===== src/rtl/cpu_pkg.sv =====
// Shared definitions for the mini CPU execute/writeback slice: opcodes,
// default widths and the execute FSM encoding.
package cpu_pkg;
  localparam int DATA_W_DEF = 16;
  localparam int ADDR_W_DEF = 2;
  localparam int IMM_W      = 8;

  localparam logic [3:0] OP_ADD = 4'h0;
  localparam logic [3:0] OP_SUB = 4'h1;
  localparam logic [3:0] OP_AND = 4'h2;
  localparam logic [3:0] OP_OR  = 4'h3;
  localparam logic [3:0] OP_NOT = 4'h4;
  localparam logic [3:0] OP_SHL = 4'h5;
  localparam logic [3:0] OP_SHR = 4'h6;
  localparam logic [3:0] OP_ADI = 4'h7;
  localparam logic [3:0] OP_LHI = 4'h8;
  localparam logic [3:0] OP_MUL = 4'h9;
  localparam logic [3:0] OP_NOP = 4'hF;

  typedef enum logic {
    S_IDLE     = 1'b0,
    S_MUL_BUSY = 1'b1
  } state_t;

  // Single-cycle ALU ops occupy the contiguous low opcode range.
  function automatic logic is_alu_op(input logic [3:0] op);
    return op <= OP_LHI;
  endfunction
endpackage


===== src/rtl/exec_wb_stage_if.sv =====
// Decode-issue handshake plus register-file read/write ports of the execute stage.
interface exec_wb_stage_if
  import cpu_pkg::*;
#(
  parameter int DATA_W = DATA_W_DEF,
  parameter int ADDR_W = ADDR_W_DEF
);
  logic              in_valid;
  logic              in_ready;
  logic [3:0]        in_op;
  logic [ADDR_W-1:0] in_rs;
  logic [ADDR_W-1:0] in_rt;
  logic [ADDR_W-1:0] in_rd;
  logic [IMM_W-1:0]  in_imm;
  logic [ADDR_W-1:0] rf_addr1;
  logic [ADDR_W-1:0] rf_addr2;
  logic [DATA_W-1:0] rf_data1;
  logic [DATA_W-1:0] rf_data2;
  logic              rf_write;
  logic [ADDR_W-1:0] rf_addr3;
  logic [DATA_W-1:0] rf_data3;

  modport master (
    output in_valid, in_op, in_rs, in_rt, in_rd, in_imm, rf_data1, rf_data2,
    input  in_ready, rf_addr1, rf_addr2, rf_write, rf_addr3, rf_data3
  );
  modport slave (
    input  in_valid, in_op, in_rs, in_rt, in_rd, in_imm, rf_data1, rf_data2,
    output in_ready, rf_addr1, rf_addr2, rf_write, rf_addr3, rf_data3
  );
endinterface


===== src/rtl/seq_mul.sv =====
// Sequential shift-add multiplier returning the low DATA_W bits of a*b
// after MUL_CYCLES iterations; done is asserted during the final iteration.
module seq_mul
  import cpu_pkg::*;
#(
  parameter int DATA_W     = DATA_W_DEF,
  parameter int MUL_CYCLES = DATA_W
) (
  input  logic              clk,
  input  logic              reset,
  input  logic              start,
  input  logic [DATA_W-1:0] a,
  input  logic [DATA_W-1:0] b,
  output logic              busy,
  output logic              done,
  output logic [DATA_W-1:0] product
);
  localparam int CNT_W = $clog2(MUL_CYCLES + 1);

  logic [DATA_W-1:0] mcand, mplier, acc, acc_nxt;
  logic [CNT_W-1:0]  cnt;

  assign acc_nxt = mplier[0] ? acc + mcand : acc;
  assign done    = busy && (cnt == CNT_W'(MUL_CYCLES - 1));
  // Product is taken combinationally so the last partial sum lands in WB
  // on the same edge that ends the multiply.
  assign product = acc_nxt;

  always_ff @(posedge clk) begin
    if (reset) begin
      busy   <= 1'b0;
      cnt    <= '0;
      mcand  <= '0;
      mplier <= '0;
      acc    <= '0;
    end else if (start && !busy) begin
      busy   <= 1'b1;
      cnt    <= '0;
      mcand  <= a;
      mplier <= b;
      acc    <= '0;
    end else if (busy) begin
      acc    <= acc_nxt;
      mcand  <= mcand << 1;
      mplier <= mplier >> 1;
      cnt    <= cnt + 1'b1;
      if (done) busy <= 1'b0;
    end
  end
endmodule


===== src/rtl/exec_wb_stage.sv =====
// Execute + writeback stage: operand forwarding, ALU, multicycle MUL FSM,
// single writeback register driving the RF write port, flags and retire counter.
module exec_wb_stage
  import cpu_pkg::*;
#(
  parameter int DATA_W     = DATA_W_DEF,
  parameter int ADDR_W     = ADDR_W_DEF,
  parameter int MUL_CYCLES = DATA_W
) (
  input  logic           clk,
  input  logic           reset,
  exec_wb_stage_if.slave bus,
  output logic           zero_flag,
  output logic           carry_flag,
  output logic [15:0]    retired_cnt
);
  state_t            state;
  logic              accept, mul_start, mul_busy, mul_done;
  logic [DATA_W-1:0] op_a, op_b, imm_sx, alu_res, mul_prod;
  logic [DATA_W:0]   sum;
  logic              alu_carry;
  logic              wb_valid, wb_load, wb_carry_nxt;
  logic [ADDR_W-1:0] wb_rd, wb_rd_nxt, mul_rd;
  logic [DATA_W-1:0] wb_data, wb_data_nxt;

  assign bus.in_ready = (state == S_IDLE) && !mul_busy;
  assign accept       = bus.in_valid && bus.in_ready;
  assign mul_start    = accept && (bus.in_op == OP_MUL);

  assign bus.rf_addr1 = bus.in_rs;
  assign bus.rf_addr2 = bus.in_rt;
  assign bus.rf_write = wb_valid;
  assign bus.rf_addr3 = wb_rd;
  assign bus.rf_data3 = wb_data;

  // The RF only commits WB at the end of this cycle, so a pending write wins.
  assign op_a   = (wb_valid && wb_rd == bus.in_rs) ? wb_data : bus.rf_data1;
  assign op_b   = (wb_valid && wb_rd == bus.in_rt) ? wb_data : bus.rf_data2;
  assign imm_sx = {{(DATA_W-IMM_W){bus.in_imm[IMM_W-1]}}, bus.in_imm};

  always_comb begin
    sum       = '0;
    alu_res   = '0;
    alu_carry = 1'b0;
    case (bus.in_op)
      OP_ADD: begin
        sum       = {1'b0, op_a} + {1'b0, op_b};
        alu_res   = sum[DATA_W-1:0];
        alu_carry = sum[DATA_W];
      end
      OP_SUB: begin
        sum       = {1'b0, op_a} + {1'b0, ~op_b} + 1'b1;
        alu_res   = sum[DATA_W-1:0];
        alu_carry = ~sum[DATA_W];
      end
      OP_AND: alu_res = op_a & op_b;
      OP_OR:  alu_res = op_a | op_b;
      OP_NOT: alu_res = ~op_a;
      OP_SHL: alu_res = op_a << op_b[3:0];
      OP_SHR: alu_res = op_a >> op_b[3:0];
      OP_ADI: begin
        sum       = {1'b0, op_a} + {1'b0, imm_sx};
        alu_res   = sum[DATA_W-1:0];
        alu_carry = sum[DATA_W];
      end
      OP_LHI: alu_res = DATA_W'({bus.in_imm, 8'h00});
      default: ;
    endcase
  end

  always_comb begin
    wb_load      = 1'b0;
    wb_rd_nxt    = bus.in_rd;
    wb_data_nxt  = alu_res;
    wb_carry_nxt = alu_carry;
    if (state == S_MUL_BUSY) begin
      wb_load      = mul_done;
      wb_rd_nxt    = mul_rd;
      wb_data_nxt  = mul_prod;
      wb_carry_nxt = 1'b0;
    end else if (accept && is_alu_op(bus.in_op)) begin
      wb_load = 1'b1;
    end
  end

  always_ff @(posedge clk) begin
    if (reset) begin
      state       <= S_IDLE;
      mul_rd      <= '0;
      wb_valid    <= 1'b0;
      wb_rd       <= '0;
      wb_data     <= '0;
      zero_flag   <= 1'b0;
      carry_flag  <= 1'b0;
      retired_cnt <= '0;
    end else begin
      wb_valid <= wb_load;
      if (wb_load) begin
        wb_rd       <= wb_rd_nxt;
        wb_data     <= wb_data_nxt;
        zero_flag   <= (wb_data_nxt == '0);
        carry_flag  <= wb_carry_nxt;
        retired_cnt <= retired_cnt + 16'd1;
      end
      case (state)
        S_IDLE: if (mul_start) begin
          state  <= S_MUL_BUSY;
          mul_rd <= bus.in_rd;
        end
        S_MUL_BUSY: if (mul_done) state <= S_IDLE;
      endcase
    end
  end

  seq_mul #(
    .DATA_W    (DATA_W),
    .MUL_CYCLES(MUL_CYCLES)
  ) u_mul (
    .clk    (clk),
    .reset  (reset),
    .start  (mul_start),
    .a      (op_a),
    .b      (op_b),
    .busy   (mul_busy),
    .done   (mul_done),
    .product(mul_prod)
  );
endmodule


===== src/flat_wrapper.sv =====
// flat-port wrapper written by rule: the top's interface ports become plain ports
module exec_wb_stage_flat import cpu_pkg::*;
#(
  parameter int DATA_W     = DATA_W_DEF,
  parameter int ADDR_W     = ADDR_W_DEF,
  parameter int MUL_CYCLES = DATA_W
)
  (clk, reset, zero_flag, carry_flag, retired_cnt, bus_in_valid, bus_in_op, bus_in_rs, bus_in_rt, bus_in_rd, bus_in_imm, bus_rf_data1, bus_rf_data2, bus_in_ready, bus_rf_addr1, bus_rf_addr2, bus_rf_write, bus_rf_addr3, bus_rf_data3);
  exec_wb_stage_if #(.DATA_W(DATA_W), .ADDR_W(ADDR_W)) bus_i ();
  input  logic clk;
  input  logic reset;
  output logic zero_flag;
  output logic carry_flag;
  output logic [15:0] retired_cnt;
  input wire logic [$bits(bus_i.in_valid)-1:0] bus_in_valid;
  input wire logic [$bits(bus_i.in_op)-1:0] bus_in_op;
  input wire logic [$bits(bus_i.in_rs)-1:0] bus_in_rs;
  input wire logic [$bits(bus_i.in_rt)-1:0] bus_in_rt;
  input wire logic [$bits(bus_i.in_rd)-1:0] bus_in_rd;
  input wire logic [$bits(bus_i.in_imm)-1:0] bus_in_imm;
  input wire logic [$bits(bus_i.rf_data1)-1:0] bus_rf_data1;
  input wire logic [$bits(bus_i.rf_data2)-1:0] bus_rf_data2;
  output wire logic [$bits(bus_i.in_ready)-1:0] bus_in_ready;
  output wire logic [$bits(bus_i.rf_addr1)-1:0] bus_rf_addr1;
  output wire logic [$bits(bus_i.rf_addr2)-1:0] bus_rf_addr2;
  output wire logic [$bits(bus_i.rf_write)-1:0] bus_rf_write;
  output wire logic [$bits(bus_i.rf_addr3)-1:0] bus_rf_addr3;
  output wire logic [$bits(bus_i.rf_data3)-1:0] bus_rf_data3;
  assign bus_i.in_valid = bus_in_valid;
  assign bus_i.in_op = bus_in_op;
  assign bus_i.in_rs = bus_in_rs;
  assign bus_i.in_rt = bus_in_rt;
  assign bus_i.in_rd = bus_in_rd;
  assign bus_i.in_imm = bus_in_imm;
  assign bus_i.rf_data1 = bus_rf_data1;
  assign bus_i.rf_data2 = bus_rf_data2;
  assign bus_in_ready = bus_i.in_ready;
  assign bus_rf_addr1 = bus_i.rf_addr1;
  assign bus_rf_addr2 = bus_i.rf_addr2;
  assign bus_rf_write = bus_i.rf_write;
  assign bus_rf_addr3 = bus_i.rf_addr3;
  assign bus_rf_data3 = bus_i.rf_data3;
  exec_wb_stage #(.DATA_W(DATA_W), .ADDR_W(ADDR_W), .MUL_CYCLES(MUL_CYCLES)) u_core (.clk(clk), .reset(reset), .bus(bus_i), .zero_flag(zero_flag), .carry_flag(carry_flag), .retired_cnt(retired_cnt));
endmodule

===== config.mk =====
export PLATFORM = asap7
export DESIGN_NAME = exec_wb_stage_flat
export DESIGN_NICKNAME = d
export VERILOG_FILES = /design/src/rtl/cpu_pkg.sv /design/src/rtl/exec_wb_stage_if.sv /design/src/rtl/seq_mul.sv /design/src/rtl/exec_wb_stage.sv /design/src/flat_wrapper.sv
export SDC_FILE = /design/constraint.sdc
export NUM_CORES = 1
export LEC_CHECK = 0
export BUFFER_PORTS_ARGS = -buffer_cell BUFx2_ASAP7_75t_R
export CORE_MARGIN = 1
export CORE_UTILIZATION = 30
export CORNER = TC
export DETAILED_ROUTE_END_ITERATION = 12
export PLACE_DENSITY = 0.53
export SKIP_CTS_REPAIR_TIMING = 1
export SYNTH_ARGS = -nofsm -noshare
export SYNTH_HDL_FRONTEND = slang
export SYNTH_SLANG_ARGS = --single-unit

===== constraint.sdc =====
# times in ps, capacitances in fF
create_clock -name clk -period 810 [get_ports clk]
set_clock_uncertainty 5 [all_clocks]
set_input_delay 81 -clock clk [delete_from_list [all_inputs] [get_ports clk]]
set_output_delay 81 -clock clk [all_outputs]
set_load 2 [all_outputs]

==> flow_summary.toml, run 1 <==
[run_status]
status = "completed"

[hold_path]
hp-start = "bus_in_rd[1]"
min_delay_worst_endpoint = "u_core.mul_rd[1]"
min_path_type = "in2reg"
hold-path-cell-count = 2

[synth]
synthCells = 1510
syn_area_sq_um = 175.1
ys.flop_type = "DFFHQNx1"
syn-num-nets = 1569
ys_warn_count = 1
avgSynthCellArea_sq_um = 0.1159
synth_seq_cells = 94
synth.distinct_cells = 44
async_flop_share_pct = 0
yosysSeqAreaShare_pct = 15.66

[timing]
setup_viol = 0
min_period_ps = 714.0
maxSlewViolCount = 0
final.period_utilization_pct = 88.15
final_hold_viol_count = 0
worst_pin_slew_ps = 208.7
fin_tns_setup_ps = 0
rsz0062_at_grt = "no"
hold_ws_ps = 47.36
max_freq_ghz = 1.401
slew_headroom_pct = 34.80

[routing]
drt-total-wl_um = 5828
num_vias = 15110
via_per_inst = 8.856
dr.pass1.iters = 4
drtIter0Drc = 459
ant_nets = 0
drc = 0
wire_per_inst_um = 3.416

[clocking]
clockBufferDepth = 2
cts.sink_count = 94
root_buffer = "BUFx8"
cts_buffers = 9
clk_latency_ps = 62
path_clk_slew_ps = 21
ctsHtreeMaxLevel = 3
cts_tree = "built"

[floorplanning]
placementRows = 89
core_sq_um = 578.7
start_util_pct = 30.25
pin_count = 95
die_w_um = 26.16
fp.dieH_um = 26.16
die_area_sq_um = 684.1

[setup_path]
cp.required_ps = 853
reg2regPathDepth = 18
worstPathArrival_ps = 757
endpoint_kind = "register"
crit_slowest_cell = "DFFHQNx1"
cp_top_family = "simple AND/OR/NAND/NOR gates"
crit_type = "reg2reg"
rr_startpoint = "u_core.bus.rf_addr3[0]"
crit_chain = "XNOR2x2 -> BUFx3 -> OR4x1 -> OA21x2 -> FAx1 -> INVx1 -> FAx1 -> AO21x1 -> AO221x1 -> AO221x1 -> AO221x1 -> OR3x1 -> OA21x2 -> NOR2x1 -> AND5x1 -> AND5x1 -> AND5x1 -> AO32x1"
rrSetupSlack_ps = 96
crit_path_max_incr_delay_ps = 78
critPathBufInv = 2
r2r-end = "u_core.zero_flag"
critPathLaunchType = "register"
cp_max_fo = 21

[cells_and_area]
layout-drive-gt1-share_pct = 42.80
antennaDiodeCount = 0
layout.nets = 1582
syn2layout_area_growth_pct = 4.822

[pwr]
seqPwrFrac_pct = 31.7
p_per_area_nw_per_um2 = 2522
switching_share_pct = 38.85
p_int_w = 0.0002829
peakVddDrop_mv = 0.9359
power_frac_comb_pct = 45.8
switchingPower_w = 0.0001798
p_leak_nw = 163.4
pwr-share-clk_pct = 22.4

[flow_run]
cap_violations = 0

[grt]
grt_max_degree = 42
grt-ovfl-total = 0
grt_pass1_vias = 12840
grt_pass1_wl_um = 8218
grt_usage_pct = 10.08

[placed_design]
place_congestion = 0.6479
port-buffer-count = 94
dp_hpwl_um = 4575
state kept, by name (all words and copies together) (netlist names):
name                 cells
u_core.bus.rf_addr3      2
u_core.bus.rf_data3     16
u_core.bus.rf_write      1
u_core.carry_flag        1
u_core.mul_rd            2
u_core.retired_cnt      16
u_core.state             1
u_core.u_mul.acc        16
u_core.u_mul.busy        1
u_core.u_mul.cnt         5
u_core.u_mul.mcand      16
u_core.u_mul.mplier     16
u_core.zero_flag         1
area by class of cell:
type	instances	area, sq um
clock buffer	9	1.575
clock inverter	7	1.225
fill	2712	395.2
inverter	117	5.205
multi-input combinational	1187	134.2
sequential	94	27.43
tap	178	5.190
timing repair buffer	114	8.661
metal layers:
metal  GRT usage, %  wire [um]
M4            2.994        662
M3            20.17       2773
M2            23.29       2195
M6                0          0
M7                0          1
M5            2.487        195
worst max-delay path by stage:
| stage | startpoint | to | slack [ps] | cells past startpoint |
|---|---|---|---|---|
| after floorplan | bus_in_rt[0] | u_core.zero_flag | 96 | 21 |
| after global placement | bus_in_rt[1] | u_core.zero_flag | 85 | 19 |
| after detailed placement | bus_in_rs[0] | u_core.zero_flag | 85 | 19 |
| after global routing | u_core.bus.rf_addr3[0] | u_core.zero_flag | 81 | 18 |
| final | u_core.bus.rf_addr3[0] | u_core.zero_flag | 96 | 18 |
| after CTS | u_core.bus.rf_addr3[0] | u_core.zero_flag | 108 | 18 |
layout by cell type, fill, tap and decap left out, drive strengths merged, types with 59 or more instances in the layout:
cell type and instances:
DFFHQN 94, NAND2 108, OA211 70, AO221 60
AO21 133, NOR2 59, AND2 135, INV 122
OA21 79, BUF 123, XNOR2 93
per-stage QoR:
| stage | utilization, % | cells | worst slack (ps) | instance area, sq um | total power, W |
|---|---|---|---|---|---|
| 6_report | 31.71 | 1706 | 95.99 | 183.5 | 0.0004628 |
| 5_1_grt | 31.71 | 1706 | 81.21 | 183.5 | 0.0004765 |
| 4_1_cts | 31.71 | 1706 | 108.1 | 183.5 | 0.0004631 |
| 3_5_place_dp | 31.22 | 1690 | 84.51 | 180.7 | 0.0003613 |
| 3_3_place_gp | 31.22 | 1690 | 84.56 | 180.7 | 0.0003614 |
| 2_1_floorplan | - | 1510 | 96.03 | 175.1 | 0.0003280 |
Yosys cell counts (10+ instances only):
master | number | area share [%]
AOI21x1 | 24 | 1.6
AOI211x1 | 17 | 1.7
AO221x1 | 60 | 5.0
XOR2x2 | 21 | 1.9
AO31x2 | 18 | 2.4
INVx1 | 114 | 2.8
OA211x2 | 70 | 4.7
AND4x1 | 34 | 2.0
OA21x2 | 79 | 4.6
OR3x1 | 56 | 2.8
XNOR2x2 | 91 | 8.3
MAJx2 | 49 | 3.7
OR4x1 | 31 | 1.8
BUFx2 | 110 | 4.6
AND2x2 | 135 | 6.7
AO32x1 | 10 | 0.67
NAND2x1 | 106 | 5.3
NOR2x1 | 59 | 2.9
OAI21x1 | 36 | 2.4
AOI221x1 | 11 | 1.3
AO21x1 | 133 | 6.6
DFFHQNx1 | 94 | 16
AND3x1 | 50 | 2.5
OR2x2 | 31 | 1.5
kinds of logic (layout without fill, tap and decap cells):
group	after synthesis	after routing	share of synthesized area, %
buffers and inverters	229	247	7.671
AO/OA/AOI/OAI	491	491	34.21
adder cells (fa/ha/maj)	55	55	4.372
flip-flops	94	94	15.66
AND/OR/NAND/NOR	527	527	27.63
XOR/XNOR	114	114	10.46
power groups by stage:
stage | Clock (W) | Combinational, W | Sequential (W)
floorplan | 0 | 0.000177 | 0.000151
global placement | 0 | 0.000209 | 0.000153
detailed placement | 0 | 0.000209 | 0.000153
CTS | 0.000107 | 0.000209 | 0.000147
global route | 0.000111 | 0.000218 | 0.000147
finish | 0.000104 | 0.000212 | 0.000147
(Power assumes the default switching activity.)
==> inputs of run 2 (changes only) <==
--- a/config.mk
+++ b/config.mk
@@ -5,12 +5,14 @@
 export SDC_FILE = /design/constraint.sdc
 export NUM_CORES = 1
 export LEC_CHECK = 0
+export ABC_AREA = 1
 export BUFFER_PORTS_ARGS = -buffer_cell BUFx2_ASAP7_75t_R
 export CORE_MARGIN = 1
 export CORE_UTILIZATION = 30
 export CORNER = TC
+export CTS_BUF_LIST = BUFx8_ASAP7_75t_R
 export DETAILED_ROUTE_END_ITERATION = 12
-export PLACE_DENSITY = 0.53
+export PLACE_DENSITY = 0.52
 export SKIP_CTS_REPAIR_TIMING = 1
 export SYNTH_ARGS = -nofsm -noshare
 export SYNTH_HDL_FRONTEND = slang
==> flow_summary.toml, run 2 <==
[pwr]
p_leak_nw = 164.1
p_per_area_nw_per_um2 = 2458
pwr-share-clk_pct = 20.0
seqPwrFrac_pct = 30.6
switchingPower_w = 0.0002214
power_frac_comb_pct = 49.5
switching_share_pct = 45.34
p_int_w = 0.0002667
peakVddDrop_mv = 0.9511

[synth]
yosysSeqAreaShare_pct = 14.53
synthCells = 1764
synth_comb_area_leader = "compound AO/OA/AOI/OAI gates"
synth-adder-area-share_pct = 0.9273
synth_top_cell_by_area = "DFFHQNx1"
synth_compound_area_share_pct = 37.89
synth.distinct_cells = 38
async_flop_share_pct = 0
synth.area.top_cells = "DFFHQNx1, OAI21x1, NAND2x1"
synth_seq_cells = 94
synth.most_common_cell = "NAND2x1"
synthXorXnorAreaFrac_pct = 4.845
avgSynthCellArea_sq_um = 0.1070
ys_warn_count = 1
synth_common_cells = "NAND2x1, INVx1, NOR2x1, OAI21x1, AOI21x1"
syn-num-nets = 1823
yosysTopAreaCellShare_pct = 14.53
synthSimpleGateAreaFrac_pct = 32.96
syn_area_sq_um = 188.7
ys.flop_type = "DFFHQNx1"

[routing]
dr.pass1.iters = 4
drc = 0
route.m3.wl_um = 2963
drtIter0Drc = 222
wl_m2_um = 2274
via_per_inst = 7.841
ant_nets = 0
route.m4.wl_um = 582
wire_per_inst_um = 2.952
drt-total-wl_um = 5895
num_vias = 15660

[timing]
worst_pin_slew_ps = 271.2
maxSlewViolCount = 0
min_period_ps = 636.0
max_freq_ghz = 1.572
setup_viol = 0
slew_headroom_pct = 15.24
rsz0062_at_grt = "no"
fin_tns_setup_ps = 0
final.period_utilization_pct = 78.52
final_hold_viol_count = 0

[placed_design]
dp_cells = 1982
place_congestion = 0.6611
dp_hpwl_um = 4871
port-buffer-count = 94

[clocking]
cts_tree = "built"
clockBufferDepth = 2
cts.sink_count = 94
clk_latency_ps = 61
path_clk_slew_ps = 20
ctsHtreeMaxLevel = 3
root_buffer = "BUFx8"
cts_buffers = 9

[cells_and_area]
layout.nets = 1868
final_common_cell = "NAND2x1"
fillers = 3014
layout-drive-gt1-share_pct = 21.18
final_cell_mix = "NAND2x1, INVx1, NOR2x1, OAI21x1, AOI21x1"
multi_input_area_sq_um = 144.6
antennaDiodeCount = 0
syn2layout_area_growth_pct = 5.262
regArea_sq_um = 27.41
instances_no_fill = 1997

[floorplanning]
placementRows = 92
fp.dieH_um = 27.08
pin_count = 95
die_w_um = 27.08
core_sq_um = 621.1
die_area_sq_um = 733.2
start_util_pct = 30.38

[setup_path]
cp.required_ps = 847
cp_max_fo = 25
endpoint_kind = "register"
worstPathArrival_ps = 673
crit_type = "reg2reg"
critPathLaunchType = "register"

[grt]
grt_pass1_wl_um = 8508
grt_pass1_vias = 13910
grt_max_degree = 43
grt-ovfl-total = 0
grt_usage_pct = 9.507

[hold_path]
min_path_type = "in2reg"

[run_status]
status = "completed"

[flow_run]
cap_violations = 0
-- run 2: cell count changes in the layout (fill, tap and decap cells not counted), moves of 81 or more --
cell / before / now
XNOR2x2: 91 / 10
NOR2x1: 59 / 218
OAI21x1: 36 / 218
INVx1: 112 / 224
AOI21x1: 24 / 140
NAND2x1: 106 / 233
-- run 2: path summary, 6_finish.rpt --
path / startpoint / end / slack, ps / cells past startpoint
setup / recovery: u_core.bus.rf_addr3[0] / u_core.zero_flag / 174 / 18
hold / removal: bus_in_rd[1] / u_core.mul_rd[1] / 50 / 2
setup reg to reg: u_core.bus.rf_addr3[0] / u_core.zero_flag / 174 / 18
hold reg to reg: u_core.u_mul.mplier[13] / u_core.u_mul.mplier[13] / 53 / 1
-- run 2: layout make-up --
| class | count | share of cell area (%) |
|---|---|---|
| tap | 184 | 2.702 |
| timing repair buffer | 115 | 4.375 |
| multi-input combinational | 1358 | 72.79 |
| clock buffer | 9 | 0.7928 |
| clock inverter | 6 | 0.3964 |
| inverter | 231 | 5.146 |
| sequential | 94 | 13.80 |
-- run 2: worst max-delay path: stages (launching register included) --
cell	delay, ps
DFFHQNx1	68
XNOR2x2	61
BUFx3	57
OAI21x1	32
OAI21x1	62
XOR2x2	68
INVx1	35
NOR2x1	24
INVx1	20
NOR2x1	18
INVx1	15
OAI21x1	15
OAI21x1	16
OAI21x1	15
OAI21x1	23
NAND2x1	15
NOR3x1	19
NAND3x1	13
AOI21x1	14
-- run 2: logic make-up after synthesis --
kind of cell	Yosys count
simple gates	651
compound gates	640
buf+inv	312
flops	94
xor+xnor	57
fa+ha+maj	10
-- run 2: power groups by stage --
stage | Sequential, W | Clock, W | Combinational [W]
after floorplan | 0.000153 | 0 | 0.000203
after global placement | 0.000155 | 0 | 0.000239
final | 0.000149 | 0.0000974 | 0.000242
after detailed placement | 0.000155 | 0 | 0.000239
after global routing | 0.000149 | 0.000103 | 0.000251
after CTS | 0.000149 | 0.0000988 | 0.000240
-- run 2: metrics by stage --
step | hold slack [ps] | util (%) | setup slack [ps] | cell area [sq um] | power (W)
global route | 47.06 | 31.98 | 154.2 | 198.6 | 0.0005030
detailed placement | 51.72 | 31.60 | 162.8 | 196.2 | 0.0003939
floorplan | 50.33 | - | 184.0 | 188.7 | 0.0003560
CTS | 46.01 | 31.98 | 182.9 | 198.6 | 0.0004879
finish | 50.38 | 31.98 | 174.0 | 198.6 | 0.0004882
global placement | 52.09 | 31.60 | 165.1 | 196.2 | 0.0003933
-- run 2: metal layers --
metal | track usage, % | vias to the layer above | share of wire, %
M1 | - | 5893 | -
M2 | 22.43 | 8779 | 39
M3 | 19.87 | 913 | 50
M4 | 2.440 | 74 | 9.9
M5 | 1.043 | 0 | 1.3
M6 | 0 | 0 | 0
M7 | 0 | - | 0
==> inputs of run 3 (changes only) <==
--- a/config.mk
+++ b/config.mk
@@ -12,7 +12,7 @@
 export CORNER = TC
 export CTS_BUF_LIST = BUFx8_ASAP7_75t_R
 export DETAILED_ROUTE_END_ITERATION = 12
-export PLACE_DENSITY = 0.52
+export PLACE_DENSITY = 0.54
 export SKIP_CTS_REPAIR_TIMING = 1
 export SYNTH_ARGS = -nofsm -noshare
 export SYNTH_HDL_FRONTEND = slang
==> constraint.sdc (replaced) <==
# times in ps, capacitances in fF
create_clock -name clk -period 520 [get_ports clk]
set_clock_uncertainty 5 [all_clocks]
set_input_delay 52 -clock clk [delete_from_list [all_inputs] [get_ports clk]]
set_output_delay 52 -clock clk [all_outputs]
set_load 2 [all_outputs]
==> flow_summary.toml, run 3 (synthesis results as in run 2) <==
[run_status]
status = "finished with violations"
violations = "negative setup slack"

[placed_design]
place_congestion = 0.6455
dp_cells = 2189
pre_cts_slack_ps = -13.50
dp_hpwl_um = 5033
port-buffer-count = 94

[timing]
max_freq_ghz = 1.872
slew_headroom_pct = 49.39
final.period_utilization_pct = 102.7
min_period_ps = 534.1
fin_tns_setup_ps = -15.83
maxSlewViolCount = 0
final_hold_viol_count = 0
rsz0062_at_grt = "yes"
setup_viol = 2
worst_pin_slew_ps = 162.0
setup_ws_ps = -14.11

[floorplanning]
die_area_sq_um = 733.2
core_sq_um = 621.1
pin_count = 95
die_w_um = 27.08
fp.dieH_um = 27.08
start_util_pct = 30.38
placementRows = 92

[routing]
route.m3.wl_um = 2868
wire_per_inst_um = 2.649
dr.pass1.iters = 4
route.m4.wl_um = 581
drt-total-wl_um = 5867
num_vias = 16510
drc = 0
drtIter0Drc = 232
ant_nets = 0
highest_layer = "M5"
via_per_inst = 7.454
wl_m2_um = 2295

[clocking]
ctsHtreeMaxLevel = 3
clockBufferDepth = 2
clk_latency_ps = 61
path_clk_slew_ps = 20
cts.sink_count = 94
cts_buffers = 9
root_buffer = "BUFx8"
cts_tree = "built"

[pwr]
p_int_w = 0.0004739
seqPwrFrac_pct = 27.9
switching_share_pct = 42.92
switchingPower_w = 0.0003565
peakVddDrop_mv = 1.460
p_per_area_nw_per_um2 = 3777
total_power_w = 0.0008306
p_leak_nw = 196.1
pwr-share-clk_pct = 18.8
power_frac_comb_pct = 53.3

[grt]
grt_max_degree = 41
grt-ovfl-total = 0
grt_pass1_vias = 14740
grt_usage_pct = 9.551
grt_pass1_wl_um = 8617

[setup_path]
crit_slowest_cell = "DFFHQNx1"
worstPathArrival_ps = 581
cp_common_cell = "OAI21x1"
crit_chain = "XOR2x2 -> INVx4 -> OAI21x1 -> OAI21x1 -> NOR2x2 -> FAx1 -> INVx1 -> FAx1 -> AO21x1 -> AOI21x1 -> NAND2x1 -> NOR2x1 -> OAI21x1 -> NOR2x1 -> NAND2x1 -> OAI21x1 -> NAND2x1 -> NOR3x1 -> NAND3x1 -> NOR3x1 -> NAND3x1 -> AOI21x1"
crit_type = "reg2reg"
endpoint_kind = "register"
cp.required_ps = 567
crit_path_max_incr_delay_ps = 69
critPathLaunchType = "register"
cp_max_fo = 6

[cells_and_area]
layout.nets = 2085
fillers = 3133
final_core_util_pct = 35.41
syn2layout_area_growth_pct = 16.55
final_cell_mix = "NAND2x1, INVx1, OAI21x1"
antennaDiodeCount = 0
layout-drive-gt1-share_pct = 29.89
final_common_cell = "NAND2x1"
instances_no_fill = 2215

[hold_path]
min_path_type = "in2reg"

[flow_run]
cap_violations = 0
==> run 3: cell types whose count changed in the layout (fill, tap and decap cells not counted), moves of 2 or more <==
cell     previous run  this run
BUFx3              21       204
NAND2x1           233       230
NOR2x2              8        10
NAND2x2             7        10
INVx2               7         5
INVx4               0         3
BUFx4f              0         2
BUFx6f              0        32
NOR2x1            218       216
==> run 3: path summary, 6_finish.rpt <==
check	from	to	slack, ps	cells after the start
setup / recovery	u_core.bus.rf_addr3[1]	u_core.zero_flag	-14	22
hold / removal	bus_in_rd[1]	u_core.mul_rd[1]	18	2
setup reg to reg	u_core.bus.rf_addr3[1]	u_core.zero_flag	-14	22
hold reg to reg	u_core.u_mul.mplier[2]	u_core.u_mul.mplier[2]	53	1
==> run 3: routing by layer <==
layer  GRT usage (%)  up-vias
M3             19.39      892
M2             23.26     9215
M6                 0        0
M4             1.835       77
M1                 -     6326
M7                 0        -
M5             1.639        0
==> run 3: critical path, delay by kind of cell, from the launching register on <==
kind,cells,cell delay [ps]
XOR/XNOR,1,52
AND/OR/NAND/NOR,10,169
AO/OA/AOI/OAI,7,114
flip-flops,1,69
adder cells (fa/ha/maj),2,70
buffers and inverters,2,41
==> run 3: per-stage QoR <==
step	cell area, sq um	hold slack [ps]
2_1_floorplan	189.4	50.33
3_3_place_gp	216.4	51.92
3_5_place_dp	216.4	51.86
4_1_cts	218.7	15.65
5_1_grt	219.9	13.83
6_report	219.9	18.35
==> run 3: layout make-up <==
cell class	count	area, sq um	area share [%]
inverter	231	10.25	4.661
tap	184	5.365	2.440
clock buffer	10	1.750	0.7956
multi-input combinational	1358	145.0	65.93
clock inverter	6	0.5540	0.2519
sequential	94	27.41	12.46
timing repair buffer	332	29.60	13.46
==> run 3: power by group through the flow <==
stage	Sequential, W	Clock [W]	Combinational [W]
after global routing	0.000232	0.000166	0.000460
after global placement	0.000240	0	0.000435
final	0.000232	0.000156	0.000443
after floorplan	0.000239	0	0.000319
after CTS	0.000232	0.000159	0.000438
after detailed placement	0.000240	0	0.000437
